File: src/rtl/pulse_burst_gen.sv
// Pulse burst generator driving an up/down counter's clock, reset and select pins,
// with a registered model of the value that counter should hold.
module pulse_burst_gen #(
    parameter int BITS  = 4,
    parameter int DIV_W = 8
) (
    input  logic             clk,
    input  logic             rst,
    input  logic             start,
    input  logic             abort,
    input  logic             dir,
    input  logic             clear_first,
    input  logic [BITS-1:0]  len,
    input  logic [DIV_W-1:0] half_period,
    output logic             pulse_out,
    output logic             cnt_rst_out,
    output logic             dir_out,
    output logic             busy,
    output logic             done,
    output logic [BITS-1:0]  expected
);

    typedef enum logic [2:0] {
        S_IDLE,
        S_CLR,
        S_HIGH,
        S_LOW,
        S_DONE
    } state_t;

    localparam logic [BITS-1:0]  CNT_ONE = BITS'(1);
    localparam logic [DIV_W-1:0] TMR_ONE = DIV_W'(1);

    state_t           state, state_nx;
    logic [DIV_W-1:0] timer, timer_nx;
    logic [DIV_W-1:0] h_reg, h_nx;
    logic [BITS-1:0]  remaining, remaining_nx;
    logic [BITS-1:0]  expected_nx;
    logic             pulse_nx, cnt_rst_nx, dir_nx, busy_nx, done_nx;
    logic             last;

    // timer counts down from half_period, so a phase lasts half_period + 1 cycles
    assign last = (timer == '0);

    always_comb begin
        state_nx     = state;
        timer_nx     = timer;
        h_nx         = h_reg;
        remaining_nx = remaining;
        expected_nx  = expected;
        pulse_nx     = pulse_out;
        cnt_rst_nx   = cnt_rst_out;
        dir_nx       = dir_out;
        busy_nx      = busy;
        done_nx      = 1'b0;

        if (abort && state != S_IDLE) begin
            state_nx   = S_IDLE;
            pulse_nx   = 1'b0;
            cnt_rst_nx = 1'b0;
            busy_nx    = 1'b0;
        end else begin
            case (state)
                S_IDLE: begin
                    if (start && len != '0) begin
                        remaining_nx = len;
                        dir_nx       = dir;
                        h_nx         = half_period;
                        timer_nx     = half_period;
                        busy_nx      = 1'b1;
                        if (clear_first) begin
                            state_nx   = S_CLR;
                            cnt_rst_nx = 1'b1;
                        end else begin
                            state_nx = S_HIGH;
                            pulse_nx = 1'b1;
                        end
                    end
                end
                S_CLR: begin
                    if (last) begin
                        expected_nx = '0;
                        cnt_rst_nx  = 1'b0;
                        timer_nx    = h_reg;
                        state_nx    = S_LOW;
                    end else begin
                        timer_nx = timer - TMR_ONE;
                    end
                end
                S_HIGH: begin
                    // the count only lands when a HIGH phase completes
                    if (last) begin
                        remaining_nx = remaining - CNT_ONE;
                        expected_nx  = dir_out ? expected + CNT_ONE : expected - CNT_ONE;
                        pulse_nx     = 1'b0;
                        timer_nx     = h_reg;
                        state_nx     = S_LOW;
                    end else begin
                        timer_nx = timer - TMR_ONE;
                    end
                end
                S_LOW: begin
                    if (last) begin
                        if (remaining == '0) begin
                            state_nx = S_DONE;
                            busy_nx  = 1'b0;
                            done_nx  = 1'b1;
                        end else begin
                            state_nx = S_HIGH;
                            pulse_nx = 1'b1;
                            timer_nx = h_reg;
                        end
                    end else begin
                        timer_nx = timer - TMR_ONE;
                    end
                end
                S_DONE: begin
                    state_nx = S_IDLE;
                end
                default: begin
                    state_nx   = S_IDLE;
                    pulse_nx   = 1'b0;
                    cnt_rst_nx = 1'b0;
                    busy_nx    = 1'b0;
                end
            endcase
        end
    end

    always_ff @(posedge clk or posedge rst) begin
        if (rst) begin
            state       <= S_IDLE;
            pulse_out   <= 1'b0;
            cnt_rst_out <= 1'b0;
            dir_out     <= 1'b0;
            busy        <= 1'b0;
            done        <= 1'b0;
            expected    <= '0;
        end else begin
            state       <= state_nx;
            pulse_out   <= pulse_nx;
            cnt_rst_out <= cnt_rst_nx;
            dir_out     <= dir_nx;
            busy        <= busy_nx;
            done        <= done_nx;
            expected    <= expected_nx;
        end
    end

    // burst parameters are always loaded at accept before being read
    always_ff @(posedge clk) begin
        timer     <= timer_nx;
        h_reg     <= h_nx;
        remaining <= remaining_nx;
    end

endmodule

File: config.mk
export PLATFORM = asap7
export DESIGN_NAME = pulse_burst_gen
export DESIGN_NICKNAME = d
export VERILOG_FILES = /design/src/rtl/pulse_burst_gen.sv
export SDC_FILE = /design/constraint.sdc
export NUM_CORES = 1
export LEC_CHECK = 0
export BUFFER_PORTS_ARGS = -buffer_cell BUFx2_ASAP7_75t_R
export CELL_PAD_IN_SITES_DETAIL_PLACEMENT = 1
export CELL_PAD_IN_SITES_GLOBAL_PLACEMENT = 1
export CORE_MARGIN = 3
export CORE_UTILIZATION = 39
export CORNER = WC
export CTS_BUF_LIST = BUFx8_ASAP7_75t_R
export DETAILED_ROUTE_END_ITERATION = 6
export PLACE_DENSITY = 0.83
export REMOVE_ABC_BUFFERS = 1
export SYNTH_ARGS = -nofsm -noshare
export SYNTH_HDL_FRONTEND = slang
export SYNTH_SLANG_ARGS = --single-unit
File: constraint.sdc
# times in ps, capacitances in fF
create_clock -name clk -period 445 [get_ports clk]
set_clock_uncertainty 15 [all_clocks]
set_input_delay 44.5 -clock clk [delete_from_list [all_inputs] [get_ports clk]]
set_output_delay 44.5 -clock clk [all_outputs]
set_load 10 [all_outputs]
File: asap7_excerpts/config.mk
# From asap7/config.mk (excerpt)
# A value set with ?= is a default, which the design's own settings replace.
export DONT_USE_CELLS          = *x1p*_ASAP7* *xp*_ASAP7*
export DONT_USE_CELLS          += SDF* ICG*
export MIN_ROUTING_LAYER       ?= M2
export MIN_CLK_ROUTING_LAYER   ?= M4
export MAX_ROUTING_LAYER       ?= M7
File: asap7_excerpts/tech.lef
# From asap7/lef/asap7_tech_1x_201209.lef (excerpt)
LAYER M1
  TYPE ROUTING ;
  DIRECTION VERTICAL ;
  PITCH 0.036 ;
  WIDTH 0.018 ;
END M1
LAYER M2
  TYPE ROUTING ;
  DIRECTION HORIZONTAL ;
  WIDTH 0.018 ;
  PITCH 0.045 0.036 ;
END M2
LAYER M3
  TYPE ROUTING ;
  DIRECTION VERTICAL ;
  PITCH 0.036 ;
  WIDTH 0.018 ;
END M3
LAYER M4
  TYPE ROUTING ;
  DIRECTION HORIZONTAL ;
  PITCH 0.048 ;
  WIDTH 0.024 ;
END M4
LAYER M5
  TYPE ROUTING ;
  DIRECTION VERTICAL ;
  PITCH 0.048 ;
  WIDTH 0.024 ;
END M5
LAYER M6
  TYPE ROUTING ;
  DIRECTION HORIZONTAL ;
  PITCH 0.064 ;
  WIDTH 0.032 ;
END M6
LAYER M7
  TYPE ROUTING ;
  DIRECTION VERTICAL ;
  PITCH 0.064 ;
  WIDTH 0.032 ;
  TYPE ROUTING ;
  DIRECTION VERTICAL ;
END M7
# From asap7/lef/asap7sc7p5t_28_R_1x_220121a.lef (excerpt)
SITE asap7sc7p5t
  CLASS CORE ;
  SIZE 0.054 BY 0.270 ;
END asap7sc7p5t
File: asap7_excerpts/setRC.tcl
# From asap7/setRC.tcl (excerpt)
# kohm/um and fF/um, for estimates until the routed wires are extracted.
set_layer_rc -layer M2 -resistance 4.62311E-02 -capacitance 1.84542E-01
set_layer_rc -layer M3 -resistance 3.63251E-02 -capacitance 1.53955E-01
set_layer_rc -layer M4 -resistance 2.03083E-02 -capacitance 1.89434E-01
set_layer_rc -layer M5 -resistance 1.93005E-02 -capacitance 1.71593E-01
set_layer_rc -layer M6 -resistance 1.18619E-02 -capacitance 1.76146E-01
set_layer_rc -layer M7 -resistance 1.25311E-02 -capacitance 1.47030E-01
set_wire_rc -signal -resistance 3.23151E-02 -capacitance 1.73323E-01
set_wire_rc -clock -resistance 5.13971E-02 -capacitance 1.44549E-01
File: asap7_excerpts/cells.lib
/* An excerpt, not the whole library; the values are those that the flow read. Cells: for some kinds
   of gate, the type with the most total area after synthesis (run 1). It also covers part of the
   worst setup path after layout (run 1). Delay tables are given for some arcs of that path, cut to
   the rows and columns near its slews and loads. Of an arc's conditions, only those that set its
   delay on the path are kept. All files have the units and conditions of the first. Everything else
   is left out. */
/* asap7/lib/NLDM/asap7sc7p5t_AO_RVT_SS_nldm_211120.lib.gz */
library (asap7sc7p5t_AO_RVT_SS_nldm_211120) {
  delay_model : table_lookup;
  capacitive_load_unit (1,ff);
  leakage_power_unit : "1pW";
  time_unit : "1ps";
  voltage_unit : "1V";
  nom_temperature : 100;
  nom_voltage : 0.63;
  operating_conditions (PVT_0P63V_100C) {
    process : 1;
    temperature : 100;
    voltage : 0.63;
  }
  lu_table_template (delay_template_7x7_x1) {
    variable_1 : input_net_transition;
    variable_2 : total_output_net_capacitance;
  }
  cell (AO21x1_ASAP7_75t_R) {
    area : 0.08748;
    leakage_power () {
      value : 1595.57;
    }
    pin (Y) {
      direction : output;
      function : "(A1 * A2) + (B)";
      max_capacitance : 46.08;
      timing () {
        related_pin : "B";
        timing_sense : positive_unate;
        timing_type : combinational;
        when : "(!A1 * A2)";
        cell_rise (delay_template_7x7_x1) {
          index_1 ("40, 80, 160");
          index_2 ("0.72, 1.44");
          values ( \
            "30.6768, 35.6699", \
            "38.6171, 43.681", \
            "49.503, 54.7643" \
          );
        }
      }
    }
    pin (A1) {
      direction : input;
      capacitance : 0.514506;
      rise_capacitance : 0.514506;
      fall_capacitance : 0.50706;
    }
    pin (A2) {
      direction : input;
      capacitance : 0.528252;
      rise_capacitance : 0.528014;
      fall_capacitance : 0.528252;
    }
    pin (B) {
      direction : input;
      capacitance : 0.529141;
      rise_capacitance : 0.525341;
      fall_capacitance : 0.529141;
    }
  }
}
/* asap7/lib/NLDM/asap7sc7p5t_INVBUF_RVT_SS_nldm_220122.lib.gz */
library (asap7sc7p5t_INVBUF_RVT_SS_nldm_211120) {
  lu_table_template (delay_template_7x7_x1) {
    variable_1 : input_net_transition;
    variable_2 : total_output_net_capacitance;
  }
  cell (BUFx2_ASAP7_75t_R) {
    area : 0.0729;
    pin (Y) {
      direction : output;
      function : "A";
      max_capacitance : 92.16;
      timing () {
        related_pin : "A";
        timing_sense : positive_unate;
        timing_type : combinational;
        cell_rise (delay_template_7x7_x1) {
          index_1 ("40, 80");
          index_2 ("5.76, 11.52, 23.04");
          values ( \
            "51.6744, 70.2806, 107.291", \
            "62.1418, 80.8792, 117.768" \
          );
        }
      }
    }
    pin (A) {
      direction : input;
      capacitance : 0.5065;
      rise_capacitance : 0.5065;
      fall_capacitance : 0.506375;
    }
  }
  cell (INVx1_ASAP7_75t_R) {
    area : 0.04374;
    leakage_power () {
      value : 707.158;
    }
    pin (Y) {
      direction : output;
      function : "!A";
      max_capacitance : 46.08;
    }
    pin (A) {
      direction : input;
      capacitance : 0.578766;
      rise_capacitance : 0.578766;
      fall_capacitance : 0.578112;
    }
  }
}
/* asap7/lib/NLDM/asap7sc7p5t_SEQ_RVT_SS_nldm_220123.lib */
library (asap7sc7p5t_SEQ_RVT_SS_nldm_220123) {
  lu_table_template (delay_template_7x7) {
    variable_1 : input_net_transition;
    variable_2 : total_output_net_capacitance;
  }
  cell (DFFASRHQNx1_ASAP7_75t_R) {
    area : 0.37908;
    pin (QN) {
      direction : output;
      function : "IQN";
      max_capacitance : 46.08;
      timing () {
        related_pin : "CLK";
        timing_sense : non_unate;
        timing_type : rising_edge;
        cell_rise (delay_template_7x7) {
          index_1 ("20, 40");
          index_2 ("2.88, 5.76");
          values ( \
            "102.605, 124.919", \
            "109.524, 131.846" \
          );
        }
      }
    }
    pin (CLK) {
      direction : input;
      capacitance : 0.433982;
      rise_capacitance : 0.433982;
      fall_capacitance : 0.433396;
    }
    pin (D) {
      direction : input;
      capacitance : 0.527811;
      rise_capacitance : 0.527811;
      fall_capacitance : 0.521693;
    }
    pin (RESETN) {
      direction : input;
      capacitance : 0.704025;
      rise_capacitance : 0.704025;
      fall_capacitance : 0.701066;
    }
    pin (SETN) {
      direction : input;
      capacitance : 1.02641;
      rise_capacitance : 1.02641;
      fall_capacitance : 1.0259;
    }
    ff (IQN,IQNN) {
      clear : "!SETN";
      clocked_on : "CLK";
      next_state : "!D";
      preset : "!RESETN";
    }
  }
  cell (DFFHQNx1_ASAP7_75t_R) {
    area : 0.2916;
    leakage_power () {
      value : 3148.24;
    }
    pin (QN) {
      direction : output;
      function : "IQN";
      max_capacitance : 46.08;
    }
    pin (CLK) {
      direction : input;
      capacitance : 0.446638;
      rise_capacitance : 0.446567;
      fall_capacitance : 0.446638;
    }
    pin (D) {
      direction : input;
      capacitance : 0.524726;
      rise_capacitance : 0.524726;
      fall_capacitance : 0.518657;
    }
    ff (IQN,IQNN) {
      clocked_on : "CLK";
      next_state : "!D";
    }
  }
}
/* asap7/lib/NLDM/asap7sc7p5t_SIMPLE_RVT_SS_nldm_211120.lib.gz */
library (asap7sc7p5t_SIMPLE_RVT_SS_nldm_211120) {
  lu_table_template (delay_template_7x7_x1) {
    variable_1 : input_net_transition;
    variable_2 : total_output_net_capacitance;
  }
  cell (AND3x1_ASAP7_75t_R) {
    area : 0.08748;
    pin (Y) {
      direction : output;
      function : "(A * B * C)";
      max_capacitance : 46.08;
      timing () {
        related_pin : "C";
        timing_sense : positive_unate;
        timing_type : combinational;
        cell_rise (delay_template_7x7_x1) {
          index_1 ("40, 80, 160, 320");
          index_2 ("1.44, 2.88, 5.76");
          values ( \
            "47.1267, 57.3482, 76.3289", \
            "53.3992, 63.8947, 83.0765", \
            "63.0106, 73.7099, 93.0475", \
            "76.8904, 88.2058, 107.824" \
          );
        }
      }
    }
    pin (A) {
      direction : input;
      capacitance : 0.548668;
      rise_capacitance : 0.547046;
      fall_capacitance : 0.548668;
    }
    pin (B) {
      direction : input;
      capacitance : 0.511133;
      rise_capacitance : 0.511133;
      fall_capacitance : 0.501984;
    }
    pin (C) {
      direction : input;
      capacitance : 0.510343;
      rise_capacitance : 0.510343;
      fall_capacitance : 0.499426;
    }
  }
  cell (AND3x2_ASAP7_75t_R) {
    area : 0.10206;
    pin (Y) {
      direction : output;
      function : "(A * B * C)";
      max_capacitance : 92.16;
      timing () {
        related_pin : "C";
        timing_sense : positive_unate;
        timing_type : combinational;
        cell_rise (delay_template_7x7_x1) {
          index_1 ("10, 20");
          index_2 ("1.44, 2.88");
          values ( \
            "42.6967, 49.3225", \
            "44.7684, 51.4141" \
          );
        }
      }
    }
    pin (A) {
      direction : input;
      capacitance : 0.548068;
      rise_capacitance : 0.547896;
      fall_capacitance : 0.548068;
    }
    pin (B) {
      direction : input;
      capacitance : 0.509482;
      rise_capacitance : 0.509482;
      fall_capacitance : 0.499963;
    }
    pin (C) {
      direction : input;
      capacitance : 0.542222;
      rise_capacitance : 0.542222;
      fall_capacitance : 0.531635;
    }
  }
}
== The excerpt's cells in the synthesized netlist (run 1) ==
{| class="wikitable"
|+ Cells by type
! cell !! count !! area (µm²)
|-
| DFFHQNx1 || 20 || 5.832
|-
| DFFASRHQNx1 || 12 || 4.549
|-
| AO21x1 || 29 || 2.537
|-
| INVx1 || 28 || 1.225
|-
| AND3x1 || 9 || 0.787
|-
| BUFx2 || 3 || 0.219
|-
| AND3x2 || 1 || 0.102
|-
| types not in the excerpt (32) || 120 || 13.545
|-
| all cells || 222 || 28.796
|}

== Cell delays on the worst setup path of the routed design (run 1) ==
Loads are pin plus wire capacitance. Wire resistance can move a delay away from a plain table lookup.

* Path type: reg-to-reg
* Launch clock arrival: 66.4 ps

{| class="wikitable"
|+ Arc by arc
! cell !! pins !! transitions !! input wire delay (ps) !! input slew (ps) !! fanout !! load (fF) !! cell delay (ps) !! arrival at the output (ps)
|-
| DFFASRHQNx1 || CLK to QN || rise to rise || 0.0 || 22.2 || 6 || 5.11 || 120.4 || 186.8
|-
| AND3x1 || C to Y || rise to rise || 0.3 || 95.1 || 3 || 2.48 || 62.7 || 249.9
|-
| AND3x1 || C to Y || rise to rise || 0.2 || 46.1 || 4 || 3.00 || 59.1 || 309.1
|-
| BUFx2 || A to Y || rise to rise || 0.1 || 52.4 || 11 || 9.25 || 65.5 || 374.8
|-
| AO21x1 || B to Y || rise to rise || 0.7 || 74.3 || 1 || 0.76 || 37.7 || 413.2
|-
| AND3x2 || C to Y || rise to rise || 0.1 || 18.8 || 1 || 0.56 || 40.5 || 453.7
|}

* Arrival: 453.8 ps
* Data required time: 469.1 ps
* Slack: 15.4 ps

==> metrics, run 1 <==
sequential share of power 0.307; Async SR Flop Fraction 0.3750; Main synth FF type DFFHQNx1; CP Class register to register; busiest grt layer M3; grt ovf 0; CP Capture Type register; Min Clock Period, post-route 429.6 ps; peak supply drop 2927 uV; placed cell count 326; clock share of power 0.130; setup TNS 0 ps; sequential share of the synthesized area 0.3605; CTS Sinks 32; cell taking the most area after synthesis DFFHQNx1; initial DRC count 44; die height 14.59 um; PD cells 12660 nW/um^2; CTS Buffer Depth 2; final instance area 34.63 sq um; Slew Viols, Final 0; total track usage 0.03822; Initial Util 0.4167; Placement Cell Area 33.05 sq um; fraction of layout cells with a size suffix above 1 0.3701; largest net degree at the start of global routing 16; worst skew pair latency 67 ps; CP Data Arrival Time 454 ps; CP dominant cell by count AND3x1; top cells by area, synth DFFHQNx1 (20%), DFFASRHQNx1 (16%), AO21x1 (8.8%), INVx1 (4.3%), NAND2x1 (4.3%); # IOs 27; worst path required time 469 ps; Pleak 363.8 nW; fmax 2328 MHz; Root Buffer BUFx8; Startpoint Class register; TritonCTS clock tree done; Rel. slew slack 0.4458; M2 usage 0.07711; post-DP HPWL 510.3 um; Post-Synthesis Cells 222; Final Non-Filler Cells 341; first-pass GRT wire length 1050 um; outcome finished, final reports clean; Slowest-stage cell, CP DFFASRHQNx1; clock input transition at the sequential cells of the worst setup and hold paths 22 ps; Routed WL per cell 1.953 um; Die ar. 212.9 sq um; vias in the first global route 2159; Distinct cells, synth 39; Ant. Diodes 0; slowest stage delay, CP 120 ps; Ys Warns 1; Comb pwr share 0.563; area fraction of the dominant cell type after synthesis 0.2025; Final ANT Viol Nets 0; Syn Area/Cell 0.1297 sq um; CTS H-tree depth 2; FP Rows 30; fin util 0.5011; Setup-failing EPs final 0; period utilization 0.9655; final wirelength 666 um; CTS buffer count 5; crit path cell chain AND3x1 -> AND3x1 -> BUFx2 -> AO21x1 -> AND3x2; Min-Delay Path Class primary input to asynchronous set/reset pin; Pre-antenna DRT Iters 4; GR Util M4 0.01593; routability cong. 0.5461; nets 299; max-cap violations 0; Syn-to-layout area delta 20.25%; synthesis-stage register bit count 32; Port Buffer Count 26; Die Wd 14.59 um; Net Switching 0.1752 mW; RSZ-0062 raised after global routing false; Internal Pwr Total 0.2626 mW; Vias 2170; Final Hold Fails 0; Max FO, Critical Path 11; Least-Margin Pin Slew 177.4 ps; DRC viols 0; Mapped Area 28.80 sq um; Switching Fraction 0.3999; Std-Cell Core Area 69.11 sq um; vias per cell 6.364; M3 Track Usage GR 0.07941
==> path summary, 6_finish.rpt <==
kind                       slack, ps  cells after the start                      end                 start
max                               15                      5     state[2]$_DFFE_PP0P_  state[1]$_DFFE_PP0P_
min                                8                      2  expected[0]$_DFFE_PP0P_                   rst
max reg2reg                       15                      5     state[2]$_DFFE_PP0P_  state[1]$_DFFE_PP0P_
min reg2reg                       84                      2       h_reg[3]$_DFFE_PP_    h_reg[3]$_DFFE_PP_
max in group asynchronous        373                      2         busy$_DFFE_PP0P_                   rst
min in group clk                  10                      3     state[0]$_DFFE_PP0P_           clear_first
==> cells in the mapped netlist (2+ instances only) <==
master,instances
AND2x2,6
AND3x1,9
AND4x1,6
AND4x2,4
AO21x1,29
AO221x1,3
AO22x2,3
AOI21x1,7
AOI22x1,4
BUFx2,3
BUFx3,2
BUFx6f,5
DFFASRHQNx1,12
DFFHQNx1,20
INVx1,28
NAND2x1,14
NOR2x1,10
OA211x2,7
OA21x2,12
OAI21x1,7
OR2x2,4
OR3x1,5
OR4x1,4
XNOR2x2,2
XOR2x2,2
==> repair_timing <==
action | 4_1_cts | 5_1_grt
hold buffers | 7 | 0
setup buffers | 0 | 0
resized for setup | 0 | 0
hold endpoints to repair | 7 | 0
==> final cells by class <==
type	instances	area [sq um]
Fill cell	496	34.48
Multi-Input combinational cell	149	15.80
Sequential cell	32	10.38
Timing Repair Buffer	52	3.878
Tap cell	60	1.750
Inverter	28	1.225
Clock buffer	5	0.8748
Tie cell	12	0.5249
Clock inverter	3	0.1895
==> power by group through the flow <==
stage | clock, mW | sequential, mW | combinational, mW
6_report | 0.0568 | 0.135 | 0.247
3_3_place_gp | 0 | 0.136 | 0.243
2_1_floorplan | 0 | 0.147 | 0.186
3_5_place_dp | 0 | 0.137 | 0.246
4_1_cts | 0.0574 | 0.135 | 0.248
5_1_grt | 0.0598 | 0.137 | 0.260
==> metrics by stage <==
stage | setup WS, ps | total power [mW] | hold slack, ps
after detailed placement | 18.22 | 0.3830 | 70.97
final | 15.36 | 0.4382 | 7.843
after floorplan | -162.2 | 0.3337 | 40.15
after CTS | 14.66 | 0.4406 | 7.443
after global placement | 26.14 | 0.3790 | 70.42
after global routing | 3.876 | 0.4564 | 10.73
==> routing by layer <==
metal / vias up / share of wire / routed length, um
M7: - / 0 / 0
M6: 0 / 0 / 0
M5: 0 / 0.035 / 23
M4: 20 / 0.084 / 56
M3: 94 / 0.49 / 327
M2: 1191 / 0.39 / 259
M1: 865 / - / -
==> worst max-delay path: cells and delay by family, from the launching register on <==
kind	cells	cell delay, ps
simple gates	3	162
compound gates	1	38
buf+inv	1	66
flops	1	120
==> layout by cell type, fill, tap and decap left out, drive strengths merged <==
master | synthesis | layout
DFFASRHQN | 12 | 12
TIEHI | 1 | 12
AND2 | 7 | 7
OAI21 | 7 | 7
OR2 | 4 | 4
AOI21 | 7 | 7
INV | 28 | 31
AO221 | 3 | 3
NOR2 | 10 | 10
AND3 | 10 | 10
BUF | 12 | 57
OR4 | 4 | 4
AND4 | 10 | 10
DFFHQN | 20 | 20
AO21 | 30 | 30
FA | 1 | 1
OA211 | 7 | 7
NAND2 | 14 | 14
XOR2 | 3 | 3
XNOR2 | 3 | 3
NAND3 | 2 | 2
AOI22 | 4 | 4
OA22 | 1 | 1
AO22 | 4 | 4
AOI211 | 1 | 1
OA21 | 12 | 12
OR3 | 5 | 5
==> logic make-up after synthesis <==
family | after synthesis | share of synthesized area
adders and majority gates | 1 | 0.007089
buffers and inverters | 40 | 0.08911
other | 1 | 0.001519
DFF | 32 | 0.3605
and+or+nand+nor | 66 | 0.2218
xor gates and xnor gates | 6 | 0.03443
AOI/OAI and AO/OA | 76 | 0.2856
No activity file was read; power rests on OpenSTA's default activity.
==> run 2, diff against run 1 <==
--- a/config.mk
+++ b/config.mk
@@ -8,7 +8,7 @@
 export BUFFER_PORTS_ARGS = -buffer_cell BUFx2_ASAP7_75t_R
 export CELL_PAD_IN_SITES_DETAIL_PLACEMENT = 1
 export CELL_PAD_IN_SITES_GLOBAL_PLACEMENT = 1
-export CORE_MARGIN = 3
+export CORE_MARGIN = 1
 export CORE_UTILIZATION = 39
 export CORNER = WC
 export CTS_BUF_LIST = BUFx8_ASAP7_75t_R
==> constraint.sdc (replaced) <==
# times in ps, capacitances in fF
create_clock -name clk -period 500 [get_ports clk]
set_clock_uncertainty 15 [all_clocks]
set_input_delay 50 -clock clk [delete_from_list [all_inputs] [get_ports clk]]
set_output_delay 50 -clock clk [all_outputs]
set_load 10 [all_outputs]
==> run 2 against run 1 <==
Against the previous run:
- die area decreased by 47%
- register-to-register slack gained 30 ps
- non-clock buffer count shrank 18
- total power decreased by 14%
- worst hold slack worse by 5.2 ps
- combinational power decreased by 19%
- wire length decreased by 16%
- global-route usage up 2.7 points
- first-iteration DRC count decreased by 2.3%
- fmax down 5.4%
- clock power decreased by 10%
- critical path type unchanged
- critical endpoint is now cnt_rst_out$_DFFE_PP0P_
- largest cell class unchanged
==> metrics, run 2 (synthesis gave the netlist of run 1 again) <==
outcome finished, final reports clean; Pleak 342.4 nW; area occupied by multi-input gates 15.80 sq um; period utilization 0.9086; CTS Sinks 32; worst skew pair latency 67 ps; CP Data Arrival Time 476 ps; vias in the first global route 2039; Port Buffer Count 26; final wirelength 561 um; busiest grt layer M3; M2 usage 0.1355; sequential share of power 0.334; fraction of layout cells with a size suffix above 1 0.3308; Internal Pwr Total 0.2252 mW; largest net degree at the start of global routing 16; Slew Viols, Final 0; Final Hold Fails 0; grt ovf 0; Pre-antenna DRT Iters 4; Rel. slew slack 0.4447; initial DRC count 43; worst setup path start state[0]$_DFFE_PP0P_; Final ANT Viol Nets 0; Least-Margin Pin Slew 177.7 ps; Max FO, Critical Path 9; most frequent cells in the layout BUFx2 (33), AO21x1 (29), INVx1 (28); CP Capture Type register; routability cong. 0.5226; Startpoint Class register; Std-Cell Core Area 71.41 sq um; Net Switching 0.1518 mW; max-cap violations 0; CTS H-tree depth 2; Worst Hold Slack 2.662 ps; CTS Buffer Depth 2; DRC viols 0; clock share of power 0.135; GR Util M4 0.01959; Root Buffer BUFx8; Comb pwr share 0.531; Layout fillers 512; FP Rows 31; Setup-failing EPs final 0; first-pass GRT wire length 927 um; HP Start half_period[0]; Initial Util 0.4032; RSZ-0062 raised after global routing false; post-DP HPWL 434.3 um; Switching Fraction 0.4023; vias per cell 6.486; setup TNS 0 ps; Min-Delay Path Class primary input to register; # IOs 27; Die ar. 112.2 sq um; TritonCTS clock tree done; Syn-to-layout area delta 15.74%; Placement Cell Area 32.16 sq um; post-CTS sizing 0; CTS buffer count 5; nets 281; Min Clock Period, post-route 454.3 ps; M3 Track Usage GR 0.1388; commonest non-fill, non-tap cell in the layout BUFx2; Die Wd 10.59 um; total track usage 0.06503; final instance area 33.33 sq um; reg2reg setup slack 46 ps; fmax 2201 MHz; die height 10.59 um; worst path required time 522 ps; CP Class register to register; peak supply drop 2349 uV; reg2reg start state[0]$_DFFE_PP0P_; Ant. Diodes 0; post-CTS setup buffers 0; FF+latch area 10.38 sq um; clock input transition at the sequential cells of the worst setup and hold paths 22 ps; Routed WL per cell 1.726 um; PD cells 11320 nW/um^2; Vias 2108
## run 2: changes by cell type in the layout (fill, tap and decap cells not counted)
cell,before,now
INVx3,0,1
BUFx2,50,33
BUFx6f,1,0
INVx1,29,28
## run 2: timing repair
item / CTS / global route
hold buffers: 0 / 1
endpoints found under the setup margin: 0 / 0
hold endpoints to repair: 0 / 1
## run 2: critical path, cell delays in order (launching register included)
cell and delay [ps]:
DFFASRHQNx1 115, BUFx2 64, NAND3x2 50, AO21x1 53, AND3x1 54, AND3x1 40
OA22x2 33
## run 2: per-layer routing
layer  routed length, um  share of wire
M7                     0              0
M6                     0              0
M5                    17          0.030
M4                    36          0.064
M3                   294           0.52
M2                   214           0.38
## run 2: metrics by stage
step / std cells / setup slack (ps) / util / power [mW]
floorplan: 221 / -107.2 / - / 0.2971
global placement: 316 / 51.26 / 0.4504 / 0.3256
detailed placement: 316 / 47.41 / 0.4504 / 0.3285
CTS: 324 / 45.43 / 0.4657 / 0.3795
global route: 325 / 31.58 / 0.4667 / 0.3924
finish: 325 / 45.72 / 0.4667 / 0.3774
## run 2: cell type report
cell class | count | share of cell area
multi-input cells | 149 | 0.4742
inverters | 28 | 0.03675
clock inverters | 3 | 0.006562
repair buffers | 34 | 0.07480
clock buffers | 5 | 0.02625
tie cells | 12 | 0.01575
flip-flops and latches | 32 | 0.3115
well taps | 62 | 0.05424
## run 2: worst paths after layout
| kind | to | depth (start not counted) |
|---|---|---|
| min in group asynchronous | expected[2]$_DFFE_PP0P_ | 2 |
| max in group asynchronous | state[2]$_DFFE_PP0P_ | 2 |
| worst min-delay path | h_reg[0]$_DFFE_PP_ | 2 |
| worst max register to register | cnt_rst_out$_DFFE_PP0P_ | 6 |
| worst min register to register | remaining[2]$_DFFE_PP_ | 1 |
| worst max-delay path | cnt_rst_out$_DFFE_PP0P_ | 6 |
## run 2: power groups by stage
stage	clock network (mW)	registers (mW)	logic, mW
after floorplan	0	0.131	0.166
after global placement	0	0.127	0.198
after detailed placement	0	0.128	0.201
after CTS	0.0519	0.126	0.201
after global routing	0.0540	0.128	0.210
final	0.0511	0.126	0.200
==> run 3, diff against run 2 <==
--- a/config.mk
+++ b/config.mk
@@ -6,14 +6,13 @@
 export NUM_CORES = 1
 export LEC_CHECK = 0
 export BUFFER_PORTS_ARGS = -buffer_cell BUFx2_ASAP7_75t_R
-export CELL_PAD_IN_SITES_DETAIL_PLACEMENT = 1
-export CELL_PAD_IN_SITES_GLOBAL_PLACEMENT = 1
+export CAP_MARGIN = 30
 export CORE_MARGIN = 1
 export CORE_UTILIZATION = 39
 export CORNER = WC
 export CTS_BUF_LIST = BUFx8_ASAP7_75t_R
 export DETAILED_ROUTE_END_ITERATION = 6
-export PLACE_DENSITY = 0.83
+export PLACE_DENSITY = 0.71
 export REMOVE_ABC_BUFFERS = 1
 export SYNTH_ARGS = -nofsm -noshare
 export SYNTH_HDL_FRONTEND = slang
==> run 3 against run 2 <==
Against the previous run:
- non-clock buffer count shrank 2
- clock power down 2%
- sequential cell count stayed put
- global-route usage decreased by 0.41 points
- critical path type unchanged
- highest routed layer unchanged
==> metrics, run 3 (synthesis gave the netlist of run 1 again) <==
fraction of layout cells with a size suffix above 1 0.3218; Slowest-stage cell, CP DFFASRHQNx1; Power, Total 0.3756 mW; largest net degree at the start of global routing 19; Routed WL per cell 1.641 um; CP Capture Type register; Root Buffer BUFx8; crit path cell chain BUFx2 -> INVx1 -> AND4x2 -> AO22x2 -> AO221x1 -> OA21x2; commonest non-fill, non-tap cell in the layout BUFx2; RSZ-0062 raised after global routing false; die height 10.59 um; outcome finished, final reports clean; period utilization 0.9009; Slew Viols, Final 0; worst path required time 534 ps; Least-Margin Pin Slew 169.5 ps; CTS Buffer Depth 2; final instance area 33.15 sq um; nets 279; most frequent cells in the layout BUFx2 (31), INVx1 (29), AO21x1 (29); Min Clock Period, post-route 450.4 ps; Max FO, Critical Path 11; CTS buffer count 5; Min-Delay Path Class primary input to register; Vias 2127; max-cap violations 0; Setup-failing EPs final 0; total track usage 0.06096; Startpoint Class register; vias per cell 6.585; TritonCTS clock tree done; slowest stage delay, CP 97 ps; Worst Hold Slack 3.190 ps; post-CTS sizing 0; # IOs 27; Final Hold Fails 0; CP Data Arrival Time 485 ps; initial DRC count 44; fmax 2220 MHz; final wirelength 530 um; post-CTS setup buffers 0; Initial Util 0.4032; CTS Hold Bufs 0; CTS Sinks 32; Rel. slew slack 0.4704; DRC viols 0; clock input transition at the sequential cells of the worst setup and hold paths 21 ps; Pre-antenna DRT Iters 4; Die Wd 10.59 um; vias in the first global route 1936; PD cells 11330 nW/um^2; dpl ws 51.39 ps; grt ovf 0; Ant. Diodes 0; Std-Cell Core Area 71.41 sq um; Port Buffer Count 26; Die ar. 112.2 sq um; Pleak 339.8 nW; Placement Cell Area 32.09 sq um; FP Rows 31; first-pass GRT wire length 882 um; CP Class register to register; CTS H-tree depth 2; post-DP HPWL 401 um; peak supply drop 2340 uV; worst setup margin 49.57 ps; routability cong. 0.5457; Syn-to-layout area delta 15.14%; Final ANT Viol Nets 0; worst skew pair latency 67 ps
-- run 3: worst paths after layout --
path	slack, ps	cells past startpoint	endpoint	start
setup / recovery	50	6	timer[2]$_DFFE_PP_	state[1]$_DFFE_PP0P_
hold / removal	3	2	h_reg[2]$_DFFE_PP_	half_period[2]
setup reg to reg	50	6	timer[2]$_DFFE_PP_	state[1]$_DFFE_PP0P_
hold reg to reg	73	1	remaining[2]$_DFFE_PP_	remaining[2]$_DFFE_PP_
max in group asynchronous	426	2	pulse_out$_DFFE_PP0P_	rst
min in group asynchronous	11	2	expected[0]$_DFFE_PP0P_	rst
-- run 3: cell type report --
type                    count  area [sq um]
well taps                  62         1.808
tie cells                  12        0.5249
flip-flops and latches     32         10.38
inverters                  28         1.225
fillers                   371         38.26
clock buffers               5        0.8748
clock inverters             3        0.1895
multi-input cells         149         15.80
repair buffers             32         2.347
-- run 3: report_power, final --
part           total, mW  internal, mW  leakage [nW]  switching [mW]
logic              0.201        0.0946           234           0.106
registers          0.125         0.102          87.0          0.0232
clock network     0.0502        0.0280          19.0          0.0222
total              0.376         0.224           340           0.151
-- run 3: worst max-delay path, delay by kind of cell, from the launching register on --
family	cells	cell delay [ps]
compound gates	3	142
buf+inv	2	108
flops	1	97
simple gates	1	69
-- run 3: layer usage --
metal / track usage / wire length (um)
M5: 0.01435 / 10
M6: 0 / 0
M7: 0 / 0
M2: 0.1359 / 204
M3: 0.1253 / 266
M4: 0.02032 / 48
-- run 3: stage by stage --
stage          cells    util  TNS [ps]
6_report         323  0.4643         0
5_1_grt          323  0.4643         0
4_1_cts          323  0.4643         0
3_5_place_dp     315  0.4494         0
3_3_place_gp     315  0.4494         0
2_1_floorplan    221       -    -771.8
